`src/rtl/mult_share_ctrl_if.sv`:
```
// Bundle of the requester, shared-multiplier and response handshakes of mult_share_ctrl.
// The master modport is the scheduler's view; slave is the surrounding environment.
interface mult_share_ctrl_if #(
    parameter int unsigned NUM_REQ = 4,
    parameter int unsigned ID_W    = 2
);
    logic [NUM_REQ-1:0]   req_valid;
    logic [8*NUM_REQ-1:0] req_a;
    logic [8*NUM_REQ-1:0] req_b;
    logic [NUM_REQ-1:0]   req_ready;

    logic                 mul_start;
    logic [7:0]           mul_a;
    logic [7:0]           mul_b;
    logic                 mul_done;
    logic [15:0]          mul_result;

    logic                 rsp_valid;
    logic [ID_W-1:0]      rsp_id;
    logic [15:0]          rsp_result;
    logic                 rsp_err;
    logic                 rsp_ready;

    modport master (
        input  req_valid, req_a, req_b, mul_done, mul_result, rsp_ready,
        output req_ready, mul_start, mul_a, mul_b, rsp_valid, rsp_id, rsp_result, rsp_err
    );

    modport slave (
        output req_valid, req_a, req_b, mul_done, mul_result, rsp_ready,
        input  req_ready, mul_start, mul_a, mul_b, rsp_valid, rsp_id, rsp_result, rsp_err
    );
endinterface

```
`src/rtl/mult_share_ctrl.sv`:
```
// Round-robin scheduler sharing one multi-cycle 8x8 multiplier among NUM_REQ requesters,
// with a saturating timeout while waiting for the multiplier's done pulse.
module mult_share_ctrl #(
    parameter int unsigned NUM_REQ = 4,
    parameter int unsigned ID_W    = 2,
    parameter int unsigned TIMEOUT = 15
) (
    input  logic              clk,
    input  logic              reset,
    mult_share_ctrl_if.master bus
);
    localparam logic [7:0] TimeoutVal = 8'(TIMEOUT);

    typedef enum logic [1:0] {StIdle, StIssue, StWait, StResp} state_e;

    state_e          state_q, state_d;
    logic [ID_W-1:0] rr_ptr_q, rr_ptr_d;
    logic [7:0]      mul_a_q, mul_a_d;
    logic [7:0]      mul_b_q, mul_b_d;
    logic [ID_W-1:0] rsp_id_q, rsp_id_d;
    logic [15:0]     rsp_result_q, rsp_result_d;
    logic            rsp_err_q, rsp_err_d;
    logic [7:0]      cnt_q, cnt_d;
    logic [7:0]      cnt_inc;

    logic            grant_found;
    logic [ID_W-1:0] grant_idx;
    logic [ID_W-1:0] scan_idx;
    logic [7:0]      slice_a [NUM_REQ];
    logic [7:0]      slice_b [NUM_REQ];

    for (genvar i = 0; i < NUM_REQ; i++) begin : g_slice
        assign slice_a[i] = bus.req_a[8*i +: 8];
        assign slice_b[i] = bus.req_b[8*i +: 8];
    end

    // Scan from the highest offset down so the nearest requester at or after rr_ptr wins.
    always_comb begin
        grant_found = 1'b0;
        grant_idx   = '0;
        scan_idx    = '0;
        for (int k = int'(NUM_REQ) - 1; k >= 0; k--) begin
            scan_idx = ID_W'((int'(rr_ptr_q) + k) % int'(NUM_REQ));
            if (bus.req_valid[scan_idx]) begin
                grant_found = 1'b1;
                grant_idx   = scan_idx;
            end
        end
    end

    assign cnt_inc = (cnt_q == 8'hff) ? cnt_q : cnt_q + 8'd1;

    always_comb begin
        state_d      = state_q;
        rr_ptr_d     = rr_ptr_q;
        mul_a_d      = mul_a_q;
        mul_b_d      = mul_b_q;
        rsp_id_d     = rsp_id_q;
        rsp_result_d = rsp_result_q;
        rsp_err_d    = rsp_err_q;
        cnt_d        = cnt_q;
        unique case (state_q)
            StIdle: begin
                if (grant_found) begin
                    mul_a_d  = slice_a[grant_idx];
                    mul_b_d  = slice_b[grant_idx];
                    rsp_id_d = grant_idx;
                    rr_ptr_d = ID_W'((int'(grant_idx) + 1) % int'(NUM_REQ));
                    state_d  = StIssue;
                end
            end
            StIssue: begin
                cnt_d   = '0;
                state_d = StWait;
            end
            StWait: begin
                cnt_d = cnt_inc;
                // A done in the timeout cycle still delivers the real product.
                if (bus.mul_done) begin
                    rsp_result_d = bus.mul_result;
                    rsp_err_d    = 1'b0;
                    state_d      = StResp;
                end else if (cnt_inc >= TimeoutVal) begin
                    rsp_result_d = '0;
                    rsp_err_d    = 1'b1;
                    state_d      = StResp;
                end
            end
            StResp: begin
                if (bus.rsp_ready) begin
                    state_d = StIdle;
                end
            end
            default: state_d = StIdle;
        endcase
    end

    always_ff @(posedge clk) begin
        if (reset) begin
            state_q      <= StIdle;
            rr_ptr_q     <= '0;
            mul_a_q      <= '0;
            mul_b_q      <= '0;
            rsp_id_q     <= '0;
            rsp_result_q <= '0;
            rsp_err_q    <= 1'b0;
            cnt_q        <= '0;
        end else begin
            state_q      <= state_d;
            rr_ptr_q     <= rr_ptr_d;
            mul_a_q      <= mul_a_d;
            mul_b_q      <= mul_b_d;
            rsp_id_q     <= rsp_id_d;
            rsp_result_q <= rsp_result_d;
            rsp_err_q    <= rsp_err_d;
            cnt_q        <= cnt_d;
        end
    end

    assign bus.req_ready  = (state_q == StIdle && grant_found) ? (NUM_REQ'(1) << grant_idx) : '0;
    assign bus.mul_start  = (state_q == StIssue);
    assign bus.mul_a      = mul_a_q;
    assign bus.mul_b      = mul_b_q;
    assign bus.rsp_valid  = (state_q == StResp);
    assign bus.rsp_id     = rsp_id_q;
    assign bus.rsp_result = rsp_result_q;
    assign bus.rsp_err    = rsp_err_q;
endmodule
```
`src/flat_wrapper.sv`:
```
// flat-port wrapper written by rule: the top's interface ports become plain ports
module mult_share_ctrl_flat 
#(
    parameter int unsigned NUM_REQ = 4,
    parameter int unsigned ID_W    = 2,
    parameter int unsigned TIMEOUT = 15
)
  (clk, reset, bus_req_valid, bus_req_a, bus_req_b, bus_mul_done, bus_mul_result, bus_rsp_ready, bus_req_ready, bus_mul_start, bus_mul_a, bus_mul_b, bus_rsp_valid, bus_rsp_id, bus_rsp_result, bus_rsp_err);
  mult_share_ctrl_if #(.NUM_REQ(NUM_REQ), .ID_W(ID_W)) bus_i ();
  input  logic clk;
  input  logic reset;
  input wire logic [$bits(bus_i.req_valid)-1:0] bus_req_valid;
  input wire logic [$bits(bus_i.req_a)-1:0] bus_req_a;
  input wire logic [$bits(bus_i.req_b)-1:0] bus_req_b;
  input wire logic [$bits(bus_i.mul_done)-1:0] bus_mul_done;
  input wire logic [$bits(bus_i.mul_result)-1:0] bus_mul_result;
  input wire logic [$bits(bus_i.rsp_ready)-1:0] bus_rsp_ready;
  output wire logic [$bits(bus_i.req_ready)-1:0] bus_req_ready;
  output wire logic [$bits(bus_i.mul_start)-1:0] bus_mul_start;
  output wire logic [$bits(bus_i.mul_a)-1:0] bus_mul_a;
  output wire logic [$bits(bus_i.mul_b)-1:0] bus_mul_b;
  output wire logic [$bits(bus_i.rsp_valid)-1:0] bus_rsp_valid;
  output wire logic [$bits(bus_i.rsp_id)-1:0] bus_rsp_id;
  output wire logic [$bits(bus_i.rsp_result)-1:0] bus_rsp_result;
  output wire logic [$bits(bus_i.rsp_err)-1:0] bus_rsp_err;
  assign bus_i.req_valid = bus_req_valid;
  assign bus_i.req_a = bus_req_a;
  assign bus_i.req_b = bus_req_b;
  assign bus_i.mul_done = bus_mul_done;
  assign bus_i.mul_result = bus_mul_result;
  assign bus_i.rsp_ready = bus_rsp_ready;
  assign bus_req_ready = bus_i.req_ready;
  assign bus_mul_start = bus_i.mul_start;
  assign bus_mul_a = bus_i.mul_a;
  assign bus_mul_b = bus_i.mul_b;
  assign bus_rsp_valid = bus_i.rsp_valid;
  assign bus_rsp_id = bus_i.rsp_id;
  assign bus_rsp_result = bus_i.rsp_result;
  assign bus_rsp_err = bus_i.rsp_err;
  mult_share_ctrl #(.NUM_REQ(NUM_REQ), .ID_W(ID_W), .TIMEOUT(TIMEOUT)) u_core (.clk(clk), .reset(reset), .bus(bus_i));
endmodule
```
`config.mk`:
```
export PLATFORM = asap7
export DESIGN_NAME = mult_share_ctrl_flat
export DESIGN_NICKNAME = d
export VERILOG_FILES = /design/src/rtl/mult_share_ctrl_if.sv /design/src/rtl/mult_share_ctrl.sv /design/src/flat_wrapper.sv
export SDC_FILE = /design/constraint.sdc
export NUM_CORES = 1
export LEC_CHECK = 0
export ABC_AREA = 1
export BUFFER_PORTS_ARGS = -buffer_cell BUFx3_ASAP7_75t_R
export CAP_MARGIN = 20
export CORE_ASPECT_RATIO = 0.6
export CORE_MARGIN = 1
export CORE_UTILIZATION = 53
export CORNER = TC
export DETAILED_ROUTE_END_ITERATION = 8
export PLACE_DENSITY = 0.83
export SYNTH_ARGS = -nofsm -noshare
export SYNTH_HDL_FRONTEND = slang
export SYNTH_SLANG_ARGS = --single-unit
```
`constraint.sdc`:
```
# times in ps, capacitances in fF
create_clock -name clk -period 400 [get_ports clk]
set_clock_uncertainty 20 [all_clocks]
set_input_delay 60 -clock clk [delete_from_list [all_inputs] [get_ports clk]]
set_output_delay 60 -clock clk [all_outputs]
set_load 5 [all_outputs]
```
# Word-level counts from Yosys, hierarchy flattened
# Index checks and enable logic that the tools add are counted.
[word_totals]
reg_bits = 47
inputBits = 88
out_inout_bits = 41
word_cells = 69
[classes]
add_sub_neg = 5
order_cmp = 6
n_eq_ne = 7
shifts = 1
n_mux = 34
bitwise_logic = 1
reduce_logical = 7
[ops]
columns = ["operator", "n"]
rows = [
  ["2-to-1 mux 8 bit", 5],
  ["binary-select mux 8 bit (select 2 bit)", 2],
  ["2-to-1 mux 16 bit", 2],
  ["2-to-1 mux 2 bit", 8],
  ["case mux 8 bit (2 select lines)", 1],
  ["< comparator 2 x 3 -> 1 bit, second input constant", 4],
  ["2-to-1 mux 1 bit", 10],
  ["adder 8 x 1 -> 8 bit, second input constant", 1],
  ["binary-select mux 1 bit (select 2 bit)", 4],
  ["equality test 8 bit, second input constant", 1],
  ["greater-or-equal comparator 8 x 4 -> 1 bit, second input constant", 1],
  ["case mux 2 bit (4 select lines)", 1],
  ["adder 2 x 1 -> 2 bit, second input constant", 2],
  ["adder 2 bit, second input constant", 2],
  ["equality test 2 bit, second input constant", 2],
  ["2-to-1 mux 4 bit", 1],
  ["AND reduction 2 bit", 2],
  ["nonzero test 2 bit", 2],
  ["left shift 1 x 2 -> 4 bit, first input constant", 1],
  ["greater-or-equal comparator 3 bit, second input constant", 1],
  ["inequality test 3 x 2 -> 1 bit, second input constant", 1],
  ["NOT 2 -> 3 bit", 1],
  ["AND reduction 3 bit", 1],
  ["equality test 2 x 1 -> 1 bit, second input constant", 1],
  ["other kinds (4)", 4],
]

# Depth between registers and ports, before layout
# Gate-level depths: netlist (run 1).
[logic_depth]
word_depth = 11
ltp_mapped = 13
ltp_nobuf = 12

# Worst setup path before layout (run 1)
# No wires, ideal clock.
[synth_timing]
kind = "reg2out"
startpoint = "reg u_core.rr_ptr_q[1]"
endpoint = "out bus_req_ready[3]"
arrival_ps = 314.7
required_time_ps = 320.0
slack_ps = 5.3
stages_incl_launch_ff = 11
n_path_buf = 1
cell_sequence = "DFFHQNx1 > INVx1 > AOI21x1 > NOR2x1 > INVx2 > OAI21x1 > AOI21x1 > BUFx4f > NOR2x1 > INVx2 > NOR2x1"
[synth_between]
elab_chain_cells = 9
word_cells_on_any_way = 22
cone_classes = "add/sub: 3; shift: 1; mux: 17; reduce/logical: 1"
[synth_lines]
columns = ["element", "line_no", "rtl"]
rows = [
  ["start, declared", "mult_share_ctrl.sv:17", "logic [ID_W-1:0] rr_ptr_q, rr_ptr_d;"],
  ["start signal, assigned", "mult_share_ctrl.sv:110", "rr_ptr_q <= rr_ptr_d;"],
  ["adder 2 bit", "mult_share_ctrl.sv:43", "scan_idx = ID_W'((int'(rr_ptr_q) + k) % int'(NUM_REQ));"],
  ["binary-select mux 1 bit (select 2 bit)", "mult_share_ctrl.sv:44", "if (bus.req_valid[scan_idx]) begin"],
  ["2-to-1 mux 1 bit (implied by the code)", "mult_share_ctrl.sv:44", ""],
  ["2-to-1 mux 2 bit / 2-to-1 mux 1 bit (equally long branches) (4 in a row)", "mult_share_ctrl.sv:44", ""],
  ["left shift 1 x 2 -> 4 bit / logical AND 1 bit (equally long branches)", "mult_share_ctrl.sv:120", "assign bus.req_ready = (state_q == StIdle && grant_found) ? (NUM_REQ'(1) << grant_idx) : '0;"],
  ["2-to-1 mux 4 bit (*)", "mult_share_ctrl.sv:120", ""],
  ["end, declared", "flat_wrapper.sv:18", "output wire logic [$bits(bus_i.req_ready)-1:0] bus_req_ready;"],
]
# Every way passes the cells marked *; elsewhere a longest branch is shown, timed or not. The select of a mux whose other input is x is not followed.

# Worst setup path in the final report (run 1)
[layout_timing]
startpoint = "reg u_core.rr_ptr_q[0]"
endpoint = "out bus_req_ready[1]"
# The elaborated chain is that of the path after synthesis.

==> results.toml, run 1 <==
[logic_synthesis]
synth.most_common_cell = "INVx1"
synth.avg_cell_area_um2 = 0.118
yosys.area.top_type = "DFFHQNx1"
netlist.area_leader.share_pct = 27.3
ys.flop_type = "DFFHQNx1"
synth.yosys.seq_area_share_pct = 27.3
synthArstFlopShare_pct = 0
synthDistinctLibCells = 32
netlist_top_cells_area = "DFFHQNx1, AOI21x1, OAI21x1, NAND2x1, NOR2x1"
syn_area_um2 = 50.2
synthCells = 426
synth_nets = 514
synth_seq_cells = 47
synth_common_cells = "INVx1, AOI21x1, DFFHQNx1"
synth_warnings = 1

[floorplan]
dieWidth_um = 14.6
start_util_pct = 54.9
die_y_um = 9.54
core_um2 = 91.3
die-area_um2 = 139
pin_count = 129
row_count = 27

[hold_path]
min_from = "bus_mul_result[3]"
hold_depth = 3
whs_endpoint = "u_core.bus.rsp_result[3]"
hold_class = "primary input to flop"

[global_routing]
overflow = 0
grt_pass1_vias = 3944
grt.total_usage_pct = 9.76
grt_max_degree = 30
grt_pass1_wl_um = 1760

[worst_setup_path]
r2r_end = "u_core.bus.mul_a[2]"
r2r_slack_ps = 14
start_kind = "flop"
worst_ep_arrival_time_ps = 351
rr_startpoint = "u_core.rr_ptr_q[0]"
r2r_cells = 14
worstPathMaxFanout = 4
path_class = "flop to output port"
end_kind = "output port"
cp.required_ps = 320

[flow_run]
max_cap_viol_count = 0

[detailed_routing]
routedWlPerCell_um = 1.75
routed-wl-m4_um = 118
drt_wl_total_um = 1100
firstDrtPassIters = 3
ant_nets = 0
top_layer = "M5"
wl_m2_um = 402
dr.first_iter.drc_count = 97
num_vias = 4115
avgViaCountPerCell = 6.53
drc = 0
wl_m3_um = 495

[sta]
timing.final.crit_share_pct = 108
setup_ws_ps = -31.0
setup_viol = 4
max_freq_mhz = 2320
finalCriticalPeriod_ps = 431
grt_setup_unrepaired = "yes"
finalSetupTns_ps = -105
worstMarginPinSlew_ps = 144
hold-worst-slack_ps = 2.64
drv_slew = 0
hold_viol = 0
slew_headroom_pct = 54.9

[clocking]
cts.root.buffer_cell = "BUFx4"
cts_sinks = 47
clkTransAtPathRegs_ps = 26
cts_tree = "built"
clock_latency_ps = 58
htree_levels = 2
cts_buffer_depth = 2
cts_buffers = 5

[finish]
stdcell_area_um2 = 65.8
n_antenna_cell = 0
multi_input_area_um2 = 32.0
fin_util_pct = 72.1
nFillCells = 465
drive_gt1_share_pct = 40.6
fin_nets = 664
regArea_um2 = 13.7
synthToLayoutAreaGrowth_pct = 31.3

[power]
pwr_density_cell_mw_per_mm2 = 15300
peakVddDrop_uv = 6130
total_power_uw = 1010
p_leak_uw = 0.0606

[outcome]
status = "complete, but fails checks"
failed_checks = "negative setup slack"

[placement]
dp_hpwl_um = 865
io_buffers = 128
gp_congestion = 0.561
placed_area_um2 = 62.2
## layer usage
| layer | vias to the layer above | GRT usage [%] |
|---|---|---|
| M3 | 266 | 17.6 |
| M7 | - | 0 |
| M5 | 0 | 4.63 |
| M2 | 2087 | 21.7 |
| M1 | 1665 | - |
| M6 | 0 | 0 |
| M4 | 97 | 3.86 |
## cell families (layout without fill, tap and decap cells)
group / after synthesis / in the layout / share of synthesized area [%]
compound gates: 132 / 132 / 30.8
flops: 47 / 47 / 27.3
simple gates: 154 / 154 / 30.3
buf+inv: 89 / 239 / 10.3
xor+xnor: 4 / 4 / 1.34
## worst max-delay path by stage
stage / start / to / slack (ps) / depth (start not counted)
floorplan: u_core.rr_ptr_q[1] / bus_req_ready[3] / 5 / 10
global placement: u_core.rr_ptr_q[0] / bus_req_ready[1] / 11 / 12
detailed placement: u_core.rr_ptr_q[0] / bus_req_ready[1] / 7 / 12
CTS: u_core.rr_ptr_q[0] / bus_req_ready[1] / -28 / 12
global route: u_core.rr_ptr_q[0] / bus_req_ready[1] / -46 / 12
finish: u_core.rr_ptr_q[0] / bus_req_ready[1] / -31 / 12
## where the power goes
group | switching, uW | total [uW] | internal, uW
logic | 436 | 715 | 278
registers | 15.9 | 214 | 198
clock network | 43.9 | 81.7 | 37.8
total | 496 | 1010 | 514
## through the flow
| stage | setup WS, ps | cells |
|---|---|---|
| 2_1_floorplan | 5.32 | 426 |
| 3_3_place_gp | 11.5 | 601 |
| 3_5_place_dp | 6.82 | 601 |
| 4_1_cts | -28.0 | 620 |
| 5_1_grt | -46.0 | 630 |
| 6_report | -31.0 | 630 |
## sequential cells by signal, indices dropped and copies added (netlist names)
| name | cells |
|---|---|
| u_core.cnt_q | 8 |
| u_core.bus.rsp_id | 2 |
| u_core.bus.mul_b | 8 |
| u_core.bus.rsp_err | 1 |
| u_core.rr_ptr_q | 2 |
| u_core.state_q | 2 |
| u_core.bus.rsp_result | 16 |
| u_core.bus.mul_a | 8 |
## critical path: stages, from the launching register on
cell and delay (ps):
DFFHQNx1 68, INVx2 27, NAND2x2 21, AOI21x1 17
NOR2x1 21, INVx1 14, AOI21x1 21, NOR2x2 19
NOR2x2 19, NOR2x2 14, NAND2x1 16, INVx1 10
BUFx3 23
## repair_timing
action | in CTS | in global routing
setup buffers | 11 | 3
gates cloned | 1 | 0
hold buffers | 0 | 7
pin swaps | 8 | 2
hold endpoints to repair | 0 | 7
gates resized for setup | 17 | 1
setup endpoints to repair | 4 | 4
## cells in the final DEF (no fill, tap or decap)
master / count
BUFx3: 146
INVx1: 64
AOI21x1: 52
DFFHQNx1: 47
NAND2x1: 42
OAI21x1: 39
NOR2x1: 37
AND2x2: 23
AO21x1: 16
NAND3x1: 14
AND3x1: 11
AOI211x1: 11
OA21x2: 11
NAND2x2: 8
NOR2x2: 8
BUFx6f: 8
BUFx2: 7
INVx2: 5
BUFx4: 5
AND2x4: 4
OR3x1: 3
XOR2x2: 2
XOR2x1: 1
XNOR2x1: 1
AND4x1: 1
NAND3x2: 1
AND4x2: 1
OR4x1: 1
INVx5: 1
INVx3: 1
OA211x2: 1
AO32x1: 1
AO22x1: 1
BUFx10: 1
BUFx4f: 1
## cell type report
cell class                      count  share of cell area (%)
Multi-Input combinational cell    290                    48.6
Timing Repair Buffer              161                    21.9
Sequential cell                    47                    20.8
Inverter                           71                    4.96
Tap cell                           54                    2.39
Clock buffer                        7                    1.26
Power figures use the tool's default switching activity.
==> inputs of run 2 (changes only) <==
--- a/config.mk
+++ b/config.mk
@@ -10,10 +10,11 @@
 export CAP_MARGIN = 20
 export CORE_ASPECT_RATIO = 0.6
 export CORE_MARGIN = 1
-export CORE_UTILIZATION = 53
+export CORE_UTILIZATION = 54
 export CORNER = TC
+export CTS_BUF_LIST = BUFx8_ASAP7_75t_R
 export DETAILED_ROUTE_END_ITERATION = 8
-export PLACE_DENSITY = 0.83
+export PLACE_DENSITY = 0.84
 export SYNTH_ARGS = -nofsm -noshare
 export SYNTH_HDL_FRONTEND = slang
 export SYNTH_SLANG_ARGS = --single-unit
==> run 2 against run 1 <==
The run still ends with negative setup slack unresolved. Final cell count fell by 1.4%. Die area fell by 1.5%. Sequential power barely moved. First-iteration DRC count fell by 12%. Clock power rose by 30%. Maximum frequency rose by 2.6%. Via count fell by 1.1%. Wire length fell by 0.64%. Design area fell by 0.89%. Combinational power fell by 3.4%. Flip-flop and latch count did not move. Critical path depth fell by 1. Highest routed layer unchanged.
==> results.toml, run 2 (synthesis gave the netlist of run 1 again) <==
[clocking]
cts_buffers = 5
htree_levels = 2
clock_latency_ps = 49
cts_sinks = 47
cts.root.buffer_cell = "BUFx8"
cts_buffer_depth = 2
clkTransAtPathRegs_ps = 18
cts_tree = "built"

[power]
pwr_density_cell_mw_per_mm2 = 15500
peakVddDrop_uv = 6030
p_leak_uw = 0.0601

[detailed_routing]
drc = 0
drt_wl_total_um = 1090
avgViaCountPerCell = 6.56
num_vias = 4071
wl_m2_um = 394
routed-wl-m4_um = 106
firstDrtPassIters = 2
dr.first_iter.drc_count = 85
routedWlPerCell_um = 1.76
ant_nets = 0
wl_m3_um = 520

[finish]
mostFrequentLayoutCells = "BUFx3, INVx1, AOI21x1"
synthToLayoutAreaGrowth_pct = 30.1
layoutNonFillerInstCount = 621
stdcell_area_um2 = 65.3
n_antenna_cell = 0
fin_util_pct = 72.4
largest_reg_flops = 16
fin_nets = 654
drive_gt1_share_pct = 39.2
layout_commonest_cell = "BUFx3"

[worst_setup_path]
end_kind = "output port"
worst_ep_arrival_time_ps = 340
cp.required_ps = 320
worstPathMaxFanout = 5
path_class = "flop to output port"
start_kind = "flop"

[sta]
drv_slew = 0
grt_setup_unrepaired = "yes"
finalCriticalPeriod_ps = 420
setup_viol = 4
setup_ws_ps = -19.9
worstMarginPinSlew_ps = 133
max_freq_mhz = 2380
hold_viol = 0
timing.final.crit_share_pct = 105
slew_headroom_pct = 58.4

[floorplan]
dieWidth_um = 14.4
core_um2 = 90.1
pin_count = 129
row_count = 27
start_util_pct = 55.6
die_y_um = 9.47
die-area_um2 = 137

[placement]
gp_congestion = 0.554
io_buffers = 128
dp_hpwl_um = 870
placed_area_um2 = 62.2
dp.cells = 602

[global_routing]
grt.total_usage_pct = 10.2
grt_max_degree = 30
grt_pass1_vias = 4045
grt_pass1_wl_um = 1820
overflow = 0

[outcome]
status = "complete, but fails checks"
failed_checks = "negative setup slack"

[flow_run]
max_cap_viol_count = 0

[hold_path]
hold_class = "primary input to flop"
==> run 2: cell count changes in the layout (fill, tap and decap cells not counted), moves of 2 or more <==
cell	before	now
NOR2x2	8	6
NOR2x1	37	39
BUFx2	7	0
BUFx8	0	7
BUFx4	5	0
BUFx6f	8	6
==> run 2: metal layers <==
layer | GRT usage, % | share of wire, %
M7 | 0 | 0
M6 | 0 | 0
M5 | 4.21 | 6.7
M4 | 3.52 | 9.7
M3 | 19.9 | 48
M2 | 21.9 | 36
==> run 2: repair_timing <==
item,4_1_cts,5_1_grt
gates resized for setup,18,0
hold buffers,0,0
setup buffers,8,2
cloned,1,0
pin swaps,10,1
endpoints found under the setup margin,4,4
==> run 2: report_power, final <==
part           total, uW  internal [uW]  switching [uW]  leakage (uW)
combinational        691            264             427        0.0479
clock                106           59.8            45.9       0.00170
sequential           215            199            16.2        0.0105
total               1010            523             489        0.0601
==> run 2: through the flow <==
| step | setup slack (ps) | power (uW) | hold WS, ps | setup TNS (ps) |
|---|---|---|---|---|
| final | -19.9 | 1010 | 13.3 | -54.3 |
| after floorplan | 5.32 | 762 | 38.4 | 0 |
| after detailed placement | 9.74 | 870 | 43.6 | 0 |
| after CTS | -19.0 | 1010 | 12.9 | -51.9 |
| after global routing | -35.2 | 1050 | 12.1 | -115 |
| after global placement | 14.6 | 861 | 42.1 | 0 |
==> run 2: final cells by class <==
cell class                 count  area [um^2]
multi-input combinational    290         31.9
fill                         447         24.9
sequential                    47         13.7
timing repair buffer         151         13.6
inverter                      71         3.25
tap                           54         1.57
clock buffer                   7         1.22
clock inverter                 1       0.0437
==> run 2: worst paths after layout <==
check	cells past startpoint	slack, ps	startpoint	to
max	11	-20	u_core.rr_ptr_q[0]	bus_req_ready[0]
min	3	13	bus_mul_result[10]	u_core.bus.rsp_result[10]
max reg2reg	13	21	u_core.rr_ptr_q[0]	u_core.bus.mul_a[0]
min reg2reg	1	45	u_core.bus.rsp_err	u_core.bus.rsp_err
==> run 2: critical path, cell delays in order, from the launching register on <==
cell and delay, ps:
DFFHQNx1 66, BUFx6f 32, NAND2x2 17, AOI21x1 15
NOR2x1 21, INVx1 14, AOI21x1 21, NOR2x2 17
NOR2x2 14, BUFx6f 21, AND3x1 26, BUFx3 24
==> inputs of run 3 (changes only) <==
--- a/config.mk
+++ b/config.mk
@@ -14,7 +14,9 @@
 export CORNER = TC
 export CTS_BUF_LIST = BUFx8_ASAP7_75t_R
 export DETAILED_ROUTE_END_ITERATION = 8
+export MAX_ROUTING_LAYER = M5
 export PLACE_DENSITY = 0.84
 export SYNTH_ARGS = -nofsm -noshare
 export SYNTH_HDL_FRONTEND = slang
 export SYNTH_SLANG_ARGS = --single-unit
+export TNS_END_PERCENT = 20
==> run 3 against run 2 <==
The flow still finishes with violations (negative setup slack). Clock power shrank 9%. Hold slack lost 0.068 ps. Flip-flop and latch count is the same. Design area shrank 1.4%.
==> results.toml, run 3 (synthesis gave the netlist of run 1 again) <==
[global_routing]
grt.total_usage_pct = 13.0
grt_pass1_vias = 4100
grt_pass1_wl_um = 1810
grt_max_degree = 30
overflow = 0

[finish]
largest_reg_flops = 16
mostFrequentLayoutCells = "BUFx3, INVx1, AOI21x1"
fin_nets = 651
synthToLayoutAreaGrowth_pct = 28.3
drive_gt1_share_pct = 38.2
n_antenna_cell = 0
nFillCells = 460
layout_commonest_cell = "BUFx3"

[clocking]
cts_buffers = 5
clock_latency_ps = 49
cts-hold-fix-buffers = 0
cts_tree = "built"
clkTransAtPathRegs_ps = 18
cts_buffer_depth = 2
htree_levels = 2
cts.root.buffer_cell = "BUFx8"
cts_sinks = 47

[sta]
hold-worst-slack_ps = 13.3
setup_ws_ps = -25.5
hold_viol = 0
finalCriticalPeriod_ps = 426
worstMarginPinSlew_ps = 139
finalSetupTns_ps = -95.0
slew_headroom_pct = 56.5
max_freq_mhz = 2350
timing.final.crit_share_pct = 106
drv_slew = 0
grt_setup_unrepaired = "yes"
setup_viol = 4

[worst_setup_path]
worst_ep_arrival_time_ps = 346
r2r_cells = 14
r2r_slack_ps = 20
rr_startpoint = "u_core.rr_ptr_q[0]"
path_class = "flop to output port"
cp.required_ps = 320
start_kind = "flop"
r2r_end = "u_core.bus.mul_a[0]"
end_kind = "output port"
worstPathMaxFanout = 5

[detailed_routing]
wl_m3_um = 498
avgViaCountPerCell = 6.54
wl_m2_um = 402
ant_nets = 0
dr.first_iter.drc_count = 20
routedWlPerCell_um = 1.73
firstDrtPassIters = 4
drc = 0
drt_wl_total_um = 1070
num_vias = 4036
routed-wl-m4_um = 94

[floorplan]
row_count = 27
pin_count = 129
start_util_pct = 55.6
core_um2 = 90.1
die_y_um = 9.47
die-area_um2 = 137
dieWidth_um = 14.4

[flow_run]
max_cap_viol_count = 0

[power]
p_leak_uw = 0.0589
pwr_density_cell_mw_per_mm2 = 15300
peakVddDrop_uv = 5180

[hold_path]
hold_class = "primary input to flop"
whs_endpoint = "u_core.bus.rsp_result[14]"
min_from = "bus_mul_result[14]"
hold_depth = 3

[outcome]
status = "complete, but fails checks"
failed_checks = "negative setup slack"

[placement]
dp_slack_ps = 10.1
gp_congestion = 0.564
io_buffers = 128
dp_hpwl_um = 878
run 3: per-stage QoR:
stage / utilization [%] / total power [uW] / std cells / area, um^2
finish: 71.4 / 987 / 617 / 64.4
global route: 71.4 / 1020 / 617 / 64.4
CTS: 71.0 / 982 / 614 / 64.0
detailed placement: 69.0 / 870 / 602 / 62.2
global placement: 69.0 / 861 / 602 / 62.2
floorplan: - / 762 / 426 / 50.2
run 3: worst max-delay path by stage:
stage,from,to,slack (ps)
6_report,u_core.rr_ptr_q[0],bus_req_ready[2],-26
5_1_grt,u_core.rr_ptr_q[0],bus_req_ready[0],-42
4_1_cts,u_core.rr_ptr_q[0],bus_req_ready[0],-26
3_5_place_dp,u_core.rr_ptr_q[0],bus_req_ready[0],10
3_3_place_gp,u_core.rr_ptr_q[0],bus_req_ready[0],14
2_1_floorplan,u_core.rr_ptr_q[1],bus_req_ready[3],5
run 3: worst max-delay path, stage by stage, from the launching register on:
cell	delay, ps
DFFHQNx1	67
BUFx3	33
XNOR2x1	27
NOR2x1	22
NOR2x1	16
OAI21x1	15
AOI21x1	32
NOR2x1	28
AND2x2	30
BUFx3	24
run 3: timing repair:
item                       4_1_cts  5_1_grt
setup buffers                    4        3
cloned                           1        0
setup endpoints to repair        4        4
pin swaps                        3        6
gates resized for setup          8        2
run 3: final cells by class:
type	instances	area [um^2]	area share, %
Clock buffer	6	1.05	1.63
Timing Repair Buffer	148	13.2	20.6
Inverter	71	3.25	5.05
Sequential cell	47	13.7	21.3
Clock inverter	1	0.0583	0.0906
Tap cell	54	1.57	2.45
Multi-Input combinational cell	290	31.5	48.9
run 3: where the power goes:
group	switching (uW)	internal [uW]	total, uW
registers	15.6	199	215
clock network	44.8	51.7	96.5
logic	420	255	675
run 3: layer usage:
layer / up-vias / part of all wire, % / track usage (%)
M7: - / 0 / -
M6: 0 / 0 / -
M5: 0 / 7.0 / 3.89
M4: 96 / 8.8 / 3.34
M3: 249 / 47 / 19.8
M2: 2050 / 38 / 21.7
M1: 1641 / - / -
